$ cat src/rtl/hex_scan_scheduler.sv
// hex_scan_scheduler: one shared hex decoder scanned over HEX0..HEX5 from a 6-nibble buffer; HEX_LEADING_ZERO_BLANK_EN adds leading-zero blanking.
// Latency: digit latched 2 cycles after its scan tick; writes acked the cycle after accept, held off one cycle while the decoder reads.

module hex7seg (
    input  logic [3:0] nib_i,
    output logic [6:0] seg_o
);
    always_comb begin
        seg_o = 7'h7F;
        case (nib_i)
            4'h0: seg_o = 7'h40;
            4'h1: seg_o = 7'h79;
            4'h2: seg_o = 7'h24;
            4'h3: seg_o = 7'h30;
            4'h4: seg_o = 7'h19;
            4'h5: seg_o = 7'h12;
            4'h6: seg_o = 7'h02;
            4'h7: seg_o = 7'h78;
            4'h8: seg_o = 7'h00;
            4'h9: seg_o = 7'h10;
            4'hA: seg_o = 7'h08;
            4'hB: seg_o = 7'h03;
            4'hC: seg_o = 7'h46;
            4'hD: seg_o = 7'h21;
            4'hE: seg_o = 7'h06;
            4'hF: seg_o = 7'h0E;
            default: seg_o = 7'h7F;
        endcase
    end
endmodule

module hex_scan_scheduler #(
    parameter int SCAN_DIV      = 50000,
    parameter int SCROLL_FRAMES = 25
) (
    input  logic       Clock,
    input  logic       Resetn,
    input  logic       wr_req,
    input  logic [2:0] wr_addr,
    input  logic [3:0] wr_data,
    output logic       wr_ack,
    input  logic [5:0] blank_mask,
    input  logic       scroll_en,
    output logic       frame_done,
    output logic [6:0] HEX0,
    output logic [6:0] HEX1,
    output logic [6:0] HEX2,
    output logic [6:0] HEX3,
    output logic [6:0] HEX4,
    output logic [6:0] HEX5
);
    localparam int CW = (SCAN_DIV > 2) ? $clog2(SCAN_DIV) : 2;
    localparam int FW = (SCROLL_FRAMES > 1) ? $clog2(SCROLL_FRAMES) : 1;
    localparam logic [CW-1:0] CNT_LAST = CW'(SCAN_DIV - 1);
    localparam logic [FW-1:0] FRM_LAST = FW'(SCROLL_FRAMES - 1);

    typedef enum logic [1:0] {S_WAIT, S_DECODE, S_LATCH} state_t;

    state_t          state_q, state_d;
    logic [CW-1:0]   cnt_q;
    logic [2:0]      idx_q;
    logic [2:0]      off_q;
    logic [FW-1:0]   fcnt_q;
    logic [3:0]      nbuf_q [6];
    logic [6:0]      hex_q  [6];
    logic [6:0]      seg_q;
    logic            lz_q;
    logic            wr_ack_q;
    logic            frame_done_q;

    logic            tick;
    logic            wr_accept;
    logic            frame_end;
    logic [3:0]      sel_sum;
    logic [2:0]      sel_idx;
    logic [6:0]      dec_seg;
    logic            lz_blank;

    assign tick      = (cnt_q == CNT_LAST);
    assign wr_accept = wr_req && !wr_ack_q && (state_q != S_DECODE);
    assign frame_end = (state_q == S_LATCH) && (idx_q == 3'd5);

    // Display position plus scroll offset, folded back into 0..5.
    always_comb begin
        sel_sum = {1'b0, idx_q} + {1'b0, off_q};
        sel_idx = sel_sum[2:0];
        if (sel_sum >= 4'd6) begin
            sel_idx = 3'(sel_sum - 4'd6);
        end
    end

    hex7seg u_dec (
        .nib_i (nbuf_q[sel_idx]),
        .seg_o (dec_seg)
    );

`ifdef HEX_LEADING_ZERO_BLANK_EN
    logic [3:0] rot_sum;
    always_comb begin
        lz_blank = (idx_q != 3'd0);
        rot_sum  = '0;
        for (int j = 0; j < 6; j++) begin
            rot_sum = 4'(j) + {1'b0, off_q};
            if (rot_sum >= 4'd6) begin
                rot_sum = rot_sum - 4'd6;
            end
            if ((3'(j) >= idx_q) && (nbuf_q[rot_sum[2:0]] != 4'd0)) begin
                lz_blank = 1'b0;
            end
        end
    end
`else
    always_comb begin
        lz_blank = 1'b0;
    end
`endif

    always_comb begin
        state_d = state_q;
        case (state_q)
            S_WAIT:   if (tick) state_d = S_DECODE;
            S_DECODE: state_d = S_LATCH;
            S_LATCH:  state_d = S_WAIT;
            default:  state_d = S_WAIT;
        endcase
    end

    always_ff @(posedge Clock) begin
        if (!Resetn) begin
            state_q      <= S_WAIT;
            cnt_q        <= '0;
            idx_q        <= '0;
            off_q        <= '0;
            fcnt_q       <= '0;
            seg_q        <= 7'h7F;
            lz_q         <= 1'b0;
            wr_ack_q     <= 1'b0;
            frame_done_q <= 1'b0;
            for (int i = 0; i < 6; i++) begin
                nbuf_q[i] <= 4'd0;
                hex_q[i]  <= 7'h7F;
            end
        end else begin
            state_q      <= state_d;
            cnt_q        <= tick ? '0 : cnt_q + 1'b1;
            wr_ack_q     <= wr_accept;
            frame_done_q <= frame_end;

            // Addresses 6 and 7 are acknowledged but have no storage.
            if (wr_accept && (wr_addr < 3'd6)) begin
                nbuf_q[wr_addr] <= wr_data;
            end

            if (state_q == S_DECODE) begin
                seg_q <= dec_seg;
                lz_q  <= lz_blank;
            end

            if (state_q == S_LATCH) begin
                hex_q[idx_q] <= (blank_mask[idx_q] || lz_q) ? 7'h7F : seg_q;
                idx_q        <= (idx_q == 3'd5) ? 3'd0 : idx_q + 3'd1;
            end

            if (!scroll_en) begin
                off_q  <= '0;
                fcnt_q <= '0;
            end else if (frame_end) begin
                if (fcnt_q == FRM_LAST) begin
                    fcnt_q <= '0;
                    off_q  <= (off_q == 3'd5) ? 3'd0 : off_q + 3'd1;
                end else begin
                    fcnt_q <= fcnt_q + 1'b1;
                end
            end
        end
    end

    assign wr_ack     = wr_ack_q;
    assign frame_done = frame_done_q;
    assign HEX0       = hex_q[0];
    assign HEX1       = hex_q[1];
    assign HEX2       = hex_q[2];
    assign HEX3       = hex_q[3];
    assign HEX4       = hex_q[4];
    assign HEX5       = hex_q[5];
endmodule

$ cat config.mk
export PLATFORM = asap7
export DESIGN_NAME = hex_scan_scheduler
export DESIGN_NICKNAME = d
export VERILOG_FILES = /design/src/rtl/hex_scan_scheduler.sv
export SDC_FILE = /design/constraint.sdc
export NUM_CORES = 1
export LEC_CHECK = 0
export BUFFER_PORTS_ARGS = -buffer_cell BUFx2_ASAP7_75t_R
export CORE_MARGIN = 1
export CORE_UTILIZATION = 40
export CORNER = TC
export CTS_BUF_LIST = BUFx16f_ASAP7_75t_R
export DETAILED_ROUTE_END_ITERATION = 12
export GPL_TIMING_DRIVEN = 0
export HOLD_SLACK_MARGIN = 10.0
export PLACE_DENSITY_LB_ADDON = 0.3
export SLEW_MARGIN = 20
export SYNTH_ARGS = -nofsm -noshare
export SYNTH_HDL_FRONTEND = slang
export SYNTH_HIERARCHICAL = 1
export SYNTH_MINIMUM_KEEP_SIZE = 0
export SYNTH_SLANG_ARGS = --single-unit
$ cat constraint.sdc
# times in ps, capacitances in fF
create_clock -name Clock -period 620 [get_ports Clock]
set_input_delay 31 -clock Clock [delete_from_list [all_inputs] [get_ports Clock]]
set_output_delay 31 -clock Clock [all_outputs]
set_load 0.5 [all_outputs]
After elaboration in Yosys (flattened, before gate mapping):

Memories as Yosys holds them, arrays and structs flattened. A register that Yosys moved wholly into a read port is not among the register bits.
Index checks and enable logic that the tools add are counted.

* bits in writable memories: 66
* memories: 3
* flip-flop bits (word level): 31
* bits of input ports: 17
* output and inout bits: 44
* ROM bits: 112

Memories
* (no name shown): words 16, bits a word 7, rd ports 1, clocked after Yosys merged registers in 1, wr ports 0, RTL line 10 `case (nib_i)`
* hex_q: words 6, bits a word 7, rd ports 6, clocked after Yosys merged registers in 0, wr ports 6, RTL line 65 `logic [6:0] hex_q [6];`
* nbuf_q: words 6, bits a word 4, rd ports 1, clocked after Yosys merged registers in 0, wr ports 6, RTL line 64 `logic [3:0] nbuf_q [6];`

* bitwise logic cells: 1
* reductions and logical operators: 12
* eq/ne operators: 8
* $lt $le $gt $ge: 3
* add/subtract/negate cells: 6
* muxes and demuxes: 22

Operator list (count)
* 16-bit by 1-bit adder with 16-bit output (second input constant): 1
* 16-bit equality test (second input constant): 1
* 3-bit 2-to-1 mux: 5
* 7-bit 2-to-1 mux: 2
* 1-bit 2-to-1 mux: 10
* 7-bit OR reduction: 1
* 3-bit by 1-bit adder with 3-bit output (second input constant): 2
* 3-bit equality test (second input constant): 2
* 5-bit by 1-bit adder with 5-bit output (second input constant): 1
* 5-bit equality test (second input constant): 1
* 5-bit 2-to-1 mux: 1
* 3-bit by 3-bit adder with 4-bit output: 1
* 4-bit by 3-bit >= comparator with 1-bit output (second input constant): 1
* 1-bit logical AND: 4
* 3-bit by 4-bit less-than comparator with 1-bit output (second input constant): 1
* 4-bit 2-to-1 mux: 1
* 2-bit one-hot mux with 2 select lines: 1
* 2-bit AND reduction: 2
* 4-bit OR reduction: 1
* 1-bit binary-select mux with 3-bit select: 1
* 3-bit less-than comparator (second input constant): 1
* 3-bit subtractor (second input constant): 1
* 2-bit by 1-bit equality test with 1-bit output (second input constant): 1
* 2-bit equality test (second input constant): 1
* 7 further kinds: 8

Longest topological paths before layout:

Gate-level depths: netlist of run 1.

* depth after elaboration: 9
* mapped depth: 17
* gate-level depth less buffers: 14

Hierarchy:

The synthesis of run 1 kept the hierarchy.

By module, submodules not included
* hex_scan_scheduler: times used 1, cells each 559, seq. area each 30.326 um2, area an instance 72.842 um2
* hex7seg: times used 1, cells each 35, seq. area each 0.000 um2, area an instance 3.601 um2

Worst setup path after synthesis of run 1:

OpenSTA, ideal clock, no wires.

* path kind: reg-to-reg
* start point: register idx_q[0]
* end point: register seg_q[0]
* setup time: 5.8 ps
* buffers on the path: 3
* cell stages (with the launch flop): 17
* arrival: 467.5 ps
* path slack: 146.7 ps
* cells stage by stage: DFFHQNx1 > BUFx3 > OR2x2 > FAx1 > BUFx2 > AOI21x1 > AND3x1 > NOR2x1 > OA21x2 > OAI22x1 > BUFx6f > INVx4 > AND2x2 > AO32x1 > AO21x2 > OR3x1 > AO21x1

* longest elaborated chain between the ends: 4

Ends and longest elaborated chain
* start: declaration: RTL line 61 `logic [2:0] idx_q;`
* start signal: assignment: RTL line 161 `idx_q <= (idx_q == 3'd5) ? 3'd0 : idx_q + 3'd1;`
* 3-bit by 3-bit adder with 4-bit output (*): RTL line 85 `sel_sum = {1'b0, idx_q} + {1'b0, off_q};`
* 4-bit by 3-bit >= comparator with 1-bit output or 3-bit subtractor (tied branches): RTL line 87, 88
* 3-bit 2-to-1 mux (*): RTL line 87 `if (sel_sum >= 4'd6) begin`
* memory read 6 x 4 bit (*)
* end: declaration: RTL line 66 `logic [6:0] seg_q;`

Mark *: on every way between the ends. The rest lies on a longest branch, timed or not.
A chain may end at the register's enable or synchronous reset.

Worst setup path in the final report of run 1:

Ends and elaborated chain as after synthesis.

==> run_results.csv, run 1 <==
group,metric,value,unit
run_status,outcome,"finished clean",
route,drt_pass1_iterations,4,
clock_tree,clockBufferDepth,2,
sta,slew_viol_final,0,
route,drc_errors,0,
die,die_w,15.8,um
cells_and_area,drive_above_1_share,0.342,
clock_tree,path_clk_slew,14,ps
logic_synthesis,synth.distinct_cells,44,
die,initial_utilization,0.411,
setup_path,crit_path_start_kind,"flop",
die,ios,61,
route,route.vias.total,5301,
sta,skew,3.90,ps
setup_path,cp.required,662,ps
clock_tree,cts.htree.levels,3,
clock_tree,cts_tree,"done",
logic_synthesis,synth_top_area_share,0.397,
logic_synthesis,yosysWarningCount,34,
setup_path,end_kind,"flop",
clock_tree,cts_buffers,9,
die,fp.dieH,15.8,um
placed_design,gp_congestion,0.577,
logic_synthesis,syn_area,76.4,um^2
logic_synthesis,synth_commonest_cells,"DFFHQNx1 (104), INVx1 (79), AND3x1 (40), OR3x1 (40)",
setup_path,reg2reg_slack,109,ps
setup_path,crit_type,"flop to flop",
die,std_cell_rows,50,
die,core-area,186,um^2
clock_tree,worstSkewPairLatency,49,ps
logic_synthesis,synth-async-reset-ratio,0,
setup_path,crit_chain,"BUFx3 -> OR2x2 -> FAx1 -> BUFx2 -> AOI21x1 -> AND3x1 -> NOR2x1 -> OA21x2 -> OAI22x1 -> BUFx6f -> INVx4 -> AND2x2 -> AO32x1 -> AO21x2 -> OR3x1 -> AO21x1",
sta,hold_viol_final,0,
route,wl_per_cell,1.90,um
global_routing,grt_max_degree,19,
power,cellPowerDensity,4900,nW/um^2
sta,tightestPinTransition,83.0,ps
placed_design,io_buffers,60,
sta,hold_slack,25.0,ps
sta,fin_tns_setup,0,ps
setup_path,crit_path_max_incr_delay,60,ps
placed_design,dp.final_hpwl,1150,um
cells_and_area,syn_to_final_growth,15.6,%
sta,period_minus_slack,511,ps
setup_path,cpMaxStageDelayCell,"DFFHQNx1",
setup_path,arrival,553,ps
clock_tree,post_cts_resized,0,
sta,grt_setup_unrepaired,"no",
logic_synthesis,syn_nets,612,
clock_tree,cts_sinks,104,
sta,max_freq,1960,MHz
setup_path,worstPathMaxFanout,10,
route,drt_iter0_drc,119,
cells_and_area,final_net_count,688,
cells_and_area,fillCellCount,898,
global_routing,grt_pass1_vias,4903,
global_routing,grt_usage,0.0734,
route,routed_via_density,6.84,
logic_synthesis,syn_inst,594,
sta,period_share,0.824,
worst_hold_path,min_path_type,"input port to flop",
route,wl,1480,um
sta,setup_viol,0,
sta,relSlewSlack,0.741,
global_routing,grt_pass1_wl,2380,um
logic_synthesis,ys.flop_type,"DFFHQNx1",
logic_synthesis,ys_top_cells_by_area,"DFFHQNx1 (40%), AND3x1 (4.6%), AOI22x1 (4.6%)",
cells_and_area,diodes,0,
global_routing,grt_overflow,0,
logic_synthesis,ys_seq_area_frac,0.397,
die,die_area,250,um^2
logic_synthesis,synth.largest_area_cell,"DFFHQNx1",
route,ant_nets,0,
logic_synthesis,ys_ff_latch,104,
power,power.leakage,90.3,nW
clock_tree,cts_root_buf,"BUFx16f",
job,drv_cap,0,
power,irDropWorstVdd,0.00241,V
logic_synthesis,synth_most_common_cell,"DFFHQNx1",
logic_synthesis,syn_area_per_cell,0.129,um^2
-- metal layers --
metal	wire length, um	GRT usage
M6	0	0
M5	26	0.0182
M7	0	0
M4	138	0.0229
M2	580	0.168
M3	730	0.148
-- worst max-delay path, delay by kind of cell (launching register included) --
family	cells	cell delay (ps)
AOI/OAI and AO/OA	6	144
buffers and inverters	4	110
adders and majority gates	1	50
DFF	1	60
and+or+nand+nor	5	136
-- path summary, 6_finish.rpt --
kind / start / end / cells after the start
setup / recovery: idx_q[0] / seg_q[0] / 16
hold / removal: wr_data[2] / nbuf_q[0][2] / 3
setup reg to reg: idx_q[0] / seg_q[0] / 16
hold reg to reg: nbuf_q[5][0] / nbuf_q[5][0] / 1
-- layout by cell type, fill, tap and decap left out, types with 6 or more instances in the layout --
cell type / synthesis / final
AO21x1: 33 / 33
DFFHQNx1: 104 / 104
OAI21x1: 21 / 21
AOI22x1: 24 / 24
OA21x2: 19 / 19
OR5x1: 7 / 7
NAND2x1: 30 / 30
OR4x1: 14 / 14
OR3x1: 40 / 40
BUFx6f: 6 / 6
NAND3x1: 7 / 7
BUFx16f: 0 / 11
AND3x1: 40 / 40
BUFx2: 27 / 92
AOI21x1: 7 / 7
AND3x2: 9 / 9
NOR2x1: 14 / 14
OR2x2: 16 / 16
AND2x2: 33 / 33
XOR2x2: 7 / 7
INVx1: 79 / 80
-- power by group --
group          total, mW  leakage (nW)  switching (mW)  internal [mW]
logic             0.0195          61.6          0.0115        0.00796
clock network      0.211          6.26          0.0837          0.127
registers          0.203          22.4         0.00134          0.202
-- flip-flops by register name, indices dropped and copies added (netlist names) --
register    cells
seg_q           7
state_q         2
off_q           3
fcnt_q          5
nbuf_q         24
idx_q           3
wr_ack          1
frame_done      1
cnt_q          16
hex_q          42
-- stage by stage --
step                instance area (um^2)  total power [mW]  utilization  std cells  setup slack (ps)
floorplan                           76.4             0.222            -        594               147
global placement                    83.7             0.227        0.450        754               124
detailed placement                  83.7             0.228        0.450        754               117
CTS                                 88.4             0.436        0.475        775               113
global route                        88.4             0.442        0.475        775              92.9
finish                              88.4             0.433        0.475        775               109
-- layout make-up --
type,count,area [um^2],share of cell area
tap,100,2.92,0.0330
multi-input combinational,369,39.1,0.443
clock inverter,5,0.729,0.00825
buffer,37,3.19,0.0361
timing repair buffer,65,4.74,0.0536
inverter,84,3.82,0.0432
sequential,104,30.3,0.343
clock buffer,11,3.53,0.0399
-- what timing repair did --
item                      in CTS  in global routing
hold endpoints to repair      11                  0
setup buffers                  0                  0
hold buffers                   5                  0
-- cell families after synthesis --
kind of cell	Yosys count	synth area share
AND/OR/NAND/NOR	223	0.276
AO/OA/AOI/OAI	132	0.206
flip-flops	104	0.397
buffers and inverters	121	0.0917
XOR/XNOR	12	0.0252
adder cells (fa/ha/maj)	2	0.00458
No activity file was read; power rests on OpenSTA's default activity.
==> run 2: changes to the inputs <==
==> constraint.sdc (replaced) <==
# times in ps, capacitances in fF
create_clock -name Clock -period 480 [get_ports Clock]
set_input_delay 24 -clock Clock [delete_from_list [all_inputs] [get_ports Clock]]
set_output_delay 24 -clock Clock [all_outputs]
set_load 0.5 [all_outputs]
==> run 2 against run 1 <==
Combinational power rose by 31%. Utilization increased by 0.84 points. Non-clock buffer count grew 16. Sequential share of layout area shrank 0.60 points. Worst setup slack worse by 99 ps. First-iteration DRC count is 5.0% higher. Critical path depth down 1. Global-route usage barely moved. Flip-flop and latch count did not move. Wire length rose by 0.81%. Final cell count is 2.1% higher. Final area is 1.8% higher. Largest power group unchanged.
==> run_results.csv, run 2 (synthesis gave the netlist of run 1 again) <==
group,metric,value,unit
run_status,outcome,"finished clean",
setup_path,end_kind,"flop",
sta,finalWorstSetupSlack,10.4,ps
clock_tree,cts_sinks,104,
global_routing,grt_overflow,0,
cells_and_area,final_net_count,704,
route,route.vias.total,5369,
clock_tree,path_clk_slew,14,ps
cells_and_area,largest_reg_flops,42,
power,power_frac_seq,0.468,
power,p_int,0.435,mW
global_routing,grt_max_degree,19,
die,die_area,250,um^2
sta,hold_viol_final,0,
sta,setup_viol,0,
global_routing,grt_usage,0.0736,
worst_hold_path,holdPathEnd,"nbuf_q[0][2]",
power,switching_share,0.223,
power,p_sw,0.125,mW
placed_design,dp.final_hpwl,1150,um
sta,slew_viol_final,0,
setup_path,crit_type,"flop to flop",
cells_and_area,diodes,0,
route,wl,1490,um
sta,hold_slack,17.9,ps
cells_and_area,largest_register,"hex_q",
cells_and_area,final_cell_mix,"DFFHQNx1 (104), BUFx2 (90), INVx1 (80)",
clock_tree,cts_buffers,9,
power,clock_power_share,0.486,
global_routing,grt_pass1_vias,4915,
clock_tree,cts_root_buf,"BUFx16f",
placed_design,gp_congestion,0.577,
clock_tree,cts.htree.levels,3,
cells_and_area,final-instance-count-excl-fill,791,
clock_tree,worstSkewPairLatency,49,ps
route,drt_pass1_iterations,4,
worst_hold_path,hold_depth,3,
setup_path,cp.required,522,ps
clock_tree,cts_tree,"done",
cells_and_area,postLayoutCellArea,89.9,um^2
placed_design,place_inst,754,
setup_path,crit_path_start_kind,"flop",
route,route.m4.wl,139,um
worst_hold_path,worstHoldStart,"wr_data[2]",
route,drc_errors,0,
sta,tightestPinTransition,81.6,ps
job,drv_cap,0,
power,irDropWorstVdd,0.00312,V
sta,period_share,0.978,
cells_and_area,reg.largest.list,"hex_q (42), nbuf_q (24), cnt_q (16)",
route,ant_nets,0,
setup_path,r2r_start,"idx_q[0]",
setup_path,worstPathMaxFanout,9,
cells_and_area,fillCellCount,906,
route,routed_via_density,6.79,
power,cellPowerDensity,6230,nW/um^2
die,initial_utilization,0.411,
clock_tree,clockBufferDepth,2,
cells_and_area,drive_above_1_share,0.359,
sta,max_freq,2130,MHz
power,pwr-share-comb,0.046,
die,std_cell_rows,50,
die,die_w,15.8,um
setup_path,arrival,512,ps
setup_path,timing.rr.end,"seg_q[0]",
sta,period_minus_slack,470,ps
route,wl_per_cell,1.88,um
setup_path,reg2reg_slack,10,ps
route,drt_iter0_drc,125,
die,ios,61,
global_routing,grt_pass1_wl,2390,um
die,core-area,186,um^2
sta,relSlewSlack,0.745,
worst_hold_path,min_path_type,"input port to flop",
sta,skew,3.99,ps
placed_design,io_buffers,60,
placed_design,place_area,83.7,um^2
setup_path,reg2reg_depth,15,
sta,fin_tns_setup,0,ps
die,fp.dieH,15.8,um
route,wl_m3,735,um
cells_and_area,final_common_cell,"DFFHQNx1",
placed_design,pre_cts_ws,-22.8,ps
power,power.leakage,94.2,nW
cells_and_area,syn_to_final_growth,17.6,%
route,m2_length,586,um
[run 2: cell count changes in the layout (fill, tap and decap cells not counted)]
cell,previous run,this run
AND3x2,9,10
BUFx3,4,20
AND3x1,40,39
BUFx6f,6,8
BUFx2,92,90
[run 2: how the worst max path moves through the flow]
| stage | start | end | depth (start not counted) |
|---|---|---|---|
| 2_1_floorplan | idx_q[0] | seg_q[0] | 16 |
| 3_3_place_gp | idx_q[0] | seg_q[0] | 16 |
| 3_5_place_dp | idx_q[0] | seg_q[0] | 16 |
| 4_1_cts | off_q[0] | seg_q[0] | 15 |
| 5_1_grt | idx_q[0] | seg_q[0] | 16 |
| 6_report | idx_q[0] | seg_q[0] | 15 |
[run 2: critical path: stages (launching register included)]
cell	delay [ps]
DFFHQNx1	56
BUFx6f	23
OR2x2	24
FAx1	30
XNOR2x2	46
XNOR2x2	35
OR2x2	27
AND5x1	38
AO211x2	25
BUFx6f	22
INVx5	8
AND2x4	20
AO32x1	31
AO21x2	25
OR3x1	28
AO21x1	21
[run 2: routing by layer]
layer / global-route usage / up-vias / part of all wire
M2: 0.169 / 2879 / 0.39
M1: - / 2204 / -
M3: 0.148 / 259 / 0.49
M5: 0.0182 / 0 / 0.017
M6: 0 / 0 / 0
M7: 0 / - / 0
M4: 0.0229 / 27 / 0.093
[run 2: power by group through the flow]
stage | registers, mW | clock network [mW] | logic (mW)
after global placement | 0.269 | 0 | 0.0242
final | 0.262 | 0.272 | 0.0255
after global routing | 0.262 | 0.283 | 0.0268
after detailed placement | 0.269 | 0 | 0.0245
after floorplan | 0.269 | 0 | 0.0180
after CTS | 0.262 | 0.275 | 0.0252
[run 2: cell type report]
type	instances	area, um^2	area share
plain buffers	37	3.34	0.0371
clock buffers	11	3.53	0.0392
clock inverters	5	0.729	0.00811
inverters	84	3.82	0.0425
multi-input cells	369	39.1	0.435
flip-flops and latches	104	30.3	0.337
well taps	100	2.92	0.0324
repair buffers	81	6.14	0.0683
[run 2: timing repair]
item	in CTS	in global routing
endpoints found under the setup margin	6	6
pin swaps	2	5
cloned	0	0
gates resized for setup	2	3
setup buffers	4	12
hold buffers	5	0
endpoints found under the hold margin	11	0
[run 2: per-stage QoR]
stage / util / power (mW)
3_5_place_dp: 0.450 / 0.294
6_report: 0.484 / 0.560
3_3_place_gp: 0.450 / 0.294
2_1_floorplan: - / 0.287
4_1_cts: 0.478 / 0.563
5_1_grt: 0.484 / 0.571
==> run 3: changes to the inputs <==
--- a/config.mk
+++ b/config.mk
@@ -9,7 +9,6 @@
 export CORE_MARGIN = 1
 export CORE_UTILIZATION = 40
 export CORNER = TC
-export CTS_BUF_LIST = BUFx16f_ASAP7_75t_R
 export DETAILED_ROUTE_END_ITERATION = 12
 export GPL_TIMING_DRIVEN = 0
 export HOLD_SLACK_MARGIN = 10.0
==> run 3 against run 2 <==
Final cell count grew 1.9%. Critical path type unchanged. Clock power shrank 35%. Critical path depth is the same. Wire length grew 0.81%. Utilization shrank 0.34 points.
==> run_results.csv, run 3 (synthesis gave the netlist of run 1 again) <==
group,metric,value,unit
run_status,outcome,"finished clean",
power,irDropWorstVdd,0.00249,V
setup_path,r2r_start,"idx_q[0]",
die,std_cell_rows,50,
setup_path,crit_end,"seg_q[0]",
cells_and_area,final_common_cell,"BUFx2",
route,m2_length,592,um
die,ios,61,
power,pwr-share-comb,0.059,
die,core-area,186,um^2
die,die_w,15.8,um
route,drt_pass1_iterations,4,
clock_tree,cts_tree,"done",
route,wl,1500,um
power,cellPowerDensity,5180,nW/um^2
setup_path,arrival,538,ps
sta,period_share,0.982,
sta,skew,5.07,ps
placed_design,dp.final_hpwl,1150,um
sta,max_freq,2120,MHz
power,power_frac_seq,0.558,
setup_path,timing.rr.end,"seg_q[0]",
power,power.leakage,92.2,nW
job,drv_cap,0,
route,ant_nets,0,
global_routing,grt_usage,0.0750,
setup_path,crit_path_start_kind,"flop",
placed_design,pre_cts_ws,-22.8,ps
clock_tree,cts.htree.levels,3,
placed_design,place_inst,754,
die,die_area,250,um^2
die,initial_utilization,0.411,
cells_and_area,drive_above_1_share,0.374,
global_routing,grt_max_degree,19,
placed_design,io_buffers,60,
cells_and_area,final_net_count,719,
global_routing,grt_pass1_wl,2430,um
placed_design,gp_congestion,0.577,
setup_path,worstPathMaxFanout,9,
clock_tree,cts_sinks,104,
route,wl_m3,741,um
setup_path,cp.required,547,ps
setup_path,crit_type,"flop to flop",
global_routing,grt_overflow,0,
sta,relSlewSlack,0.743,
worst_hold_path,worstHoldStart,"wr_data[3]",
cells_and_area,final-instance-count-excl-fill,806,
setup_path,reg2reg_depth,15,
clock_tree,path_clk_slew,32,ps
clock_tree,worstSkewPairLatency,68,ps
cells_and_area,diodes,0,
route,route.vias.total,5434,
power,p_int,0.352,mW
sta,tightestPinTransition,82.1,ps
setup_path,crit_chain,"BUFx6f -> OR2x2 -> FAx1 -> XNOR2x2 -> XNOR2x2 -> OR2x2 -> AND5x1 -> AO211x2 -> BUFx6f -> INVx5 -> AND2x4 -> AO32x1 -> AO21x2 -> OR3x1 -> AO21x1",
cells_and_area,largest_reg_flops,42,
setup_path,crit_path_max_incr_delay,61,ps
die,fp.dieH,15.8,um
route,route.m4.wl,139,um
setup_path,cpMaxStageDelayCell,"DFFHQNx1",
worst_hold_path,min_path_type,"input port to flop",
sta,slew_viol_final,0,
worst_hold_path,hold_depth,4,
setup_path,crit_start,"idx_q[0]",
sta,hold_viol_final,0,
sta,period_minus_slack,472,ps
setup_path,end_kind,"flop",
clock_tree,clockBufferDepth,2,
route,drt_iter0_drc,137,
clock_tree,cts_buffers,9,
sta,setup_viol,0,
cells_and_area,final_cell_mix,"BUFx2 (107), DFFHQNx1 (104), INVx1 (79)",
power,p_sw,0.111,mW
power,clock_power_share,0.383,
cells_and_area,syn_to_final_growth,16.8,%
cells_and_area,largest_register,"hex_q",
route,routed_via_density,6.74,
cells_and_area,reg.largest.list,"hex_q (42), nbuf_q (24), cnt_q (16)",
setup_path,reg2reg_slack,8,ps
global_routing,grt_pass1_vias,5011,
clock_tree,cts_root_buf,"BUFx4",
sta,finalWorstSetupSlack,8.42,ps
route,drc_errors,0,
power,switching_share,0.239,
route,wl_per_cell,1.86,um
-- run 3: timing repair --
action,4_1_cts,5_1_grt
endpoints found under the hold margin,35,3
endpoints found under the setup margin,7,5
setup buffers,4,11
cloned,0,0
hold buffers,20,1
pin swaps,2,4
gates resized for setup,3,2
-- run 3: layout make-up --
type | instances | area, um^2
plain buffers | 37 | 3.34
fillers | 919 | 96.6
flip-flops and latches | 104 | 30.3
clock buffers | 12 | 1.87
well taps | 100 | 2.92
inverters | 84 | 3.82
repair buffers | 96 | 7.22
multi-input cells | 369 | 39.1
clock inverters | 4 | 0.685
-- run 3: stage by stage --
stage	TNS, ps	util	power (mW)	hold slack, ps	cell area (um^2)
global route	-0.643	0.480	0.473	10.3	89.3
detailed placement	-96.3	0.450	0.294	51.1	83.7
floorplan	0	-	0.287	26.6	76.4
CTS	0	0.474	0.465	10.1	88.2
finish	0	0.480	0.463	15.5	89.3
global placement	-55.4	0.450	0.294	51.4	83.7
-- run 3: metal layers --
layer	vias up	part of all wire	global-route usage
M1	2234	-	-
M2	2903	0.39	0.168
M3	265	0.49	0.153
M4	32	0.093	0.0246
M5	0	0.017	0.0177
M6	0	0	0
M7	-	0	0
-- run 3: how the worst min path moves through the flow --
stage | to | slack (ps)
after floorplan | fcnt_q[2] | 27
after global placement | nbuf_q[5][0] | 51
after detailed placement | nbuf_q[5][0] | 51
after CTS | nbuf_q[0][0] | 10
after global routing | nbuf_q[0][3] | 10
final | nbuf_q[0][3] | 16
-- run 3: power groups by stage --
| stage | Sequential, mW | Combinational, mW | Clock [mW] |
|---|---|---|---|
| after floorplan | 0.269 | 0.0180 | 0 |
| after global placement | 0.269 | 0.0242 | 0 |
| after detailed placement | 0.269 | 0.0245 | 0 |
| after CTS | 0.258 | 0.0271 | 0.179 |
| after global routing | 0.258 | 0.0288 | 0.187 |
| final | 0.258 | 0.0275 | 0.177 |
-- run 3: worst max-delay path, delay by kind of cell, from the launching register on --
kind                     cells  cell delay (ps)
adder cells (fa/ha/maj)      1               30
XOR/XNOR                     2               81
AO/OA/AOI/OAI                4              105
flip-flops                   1               61
buffers and inverters        3               53
AND/OR/NAND/NOR              5              137
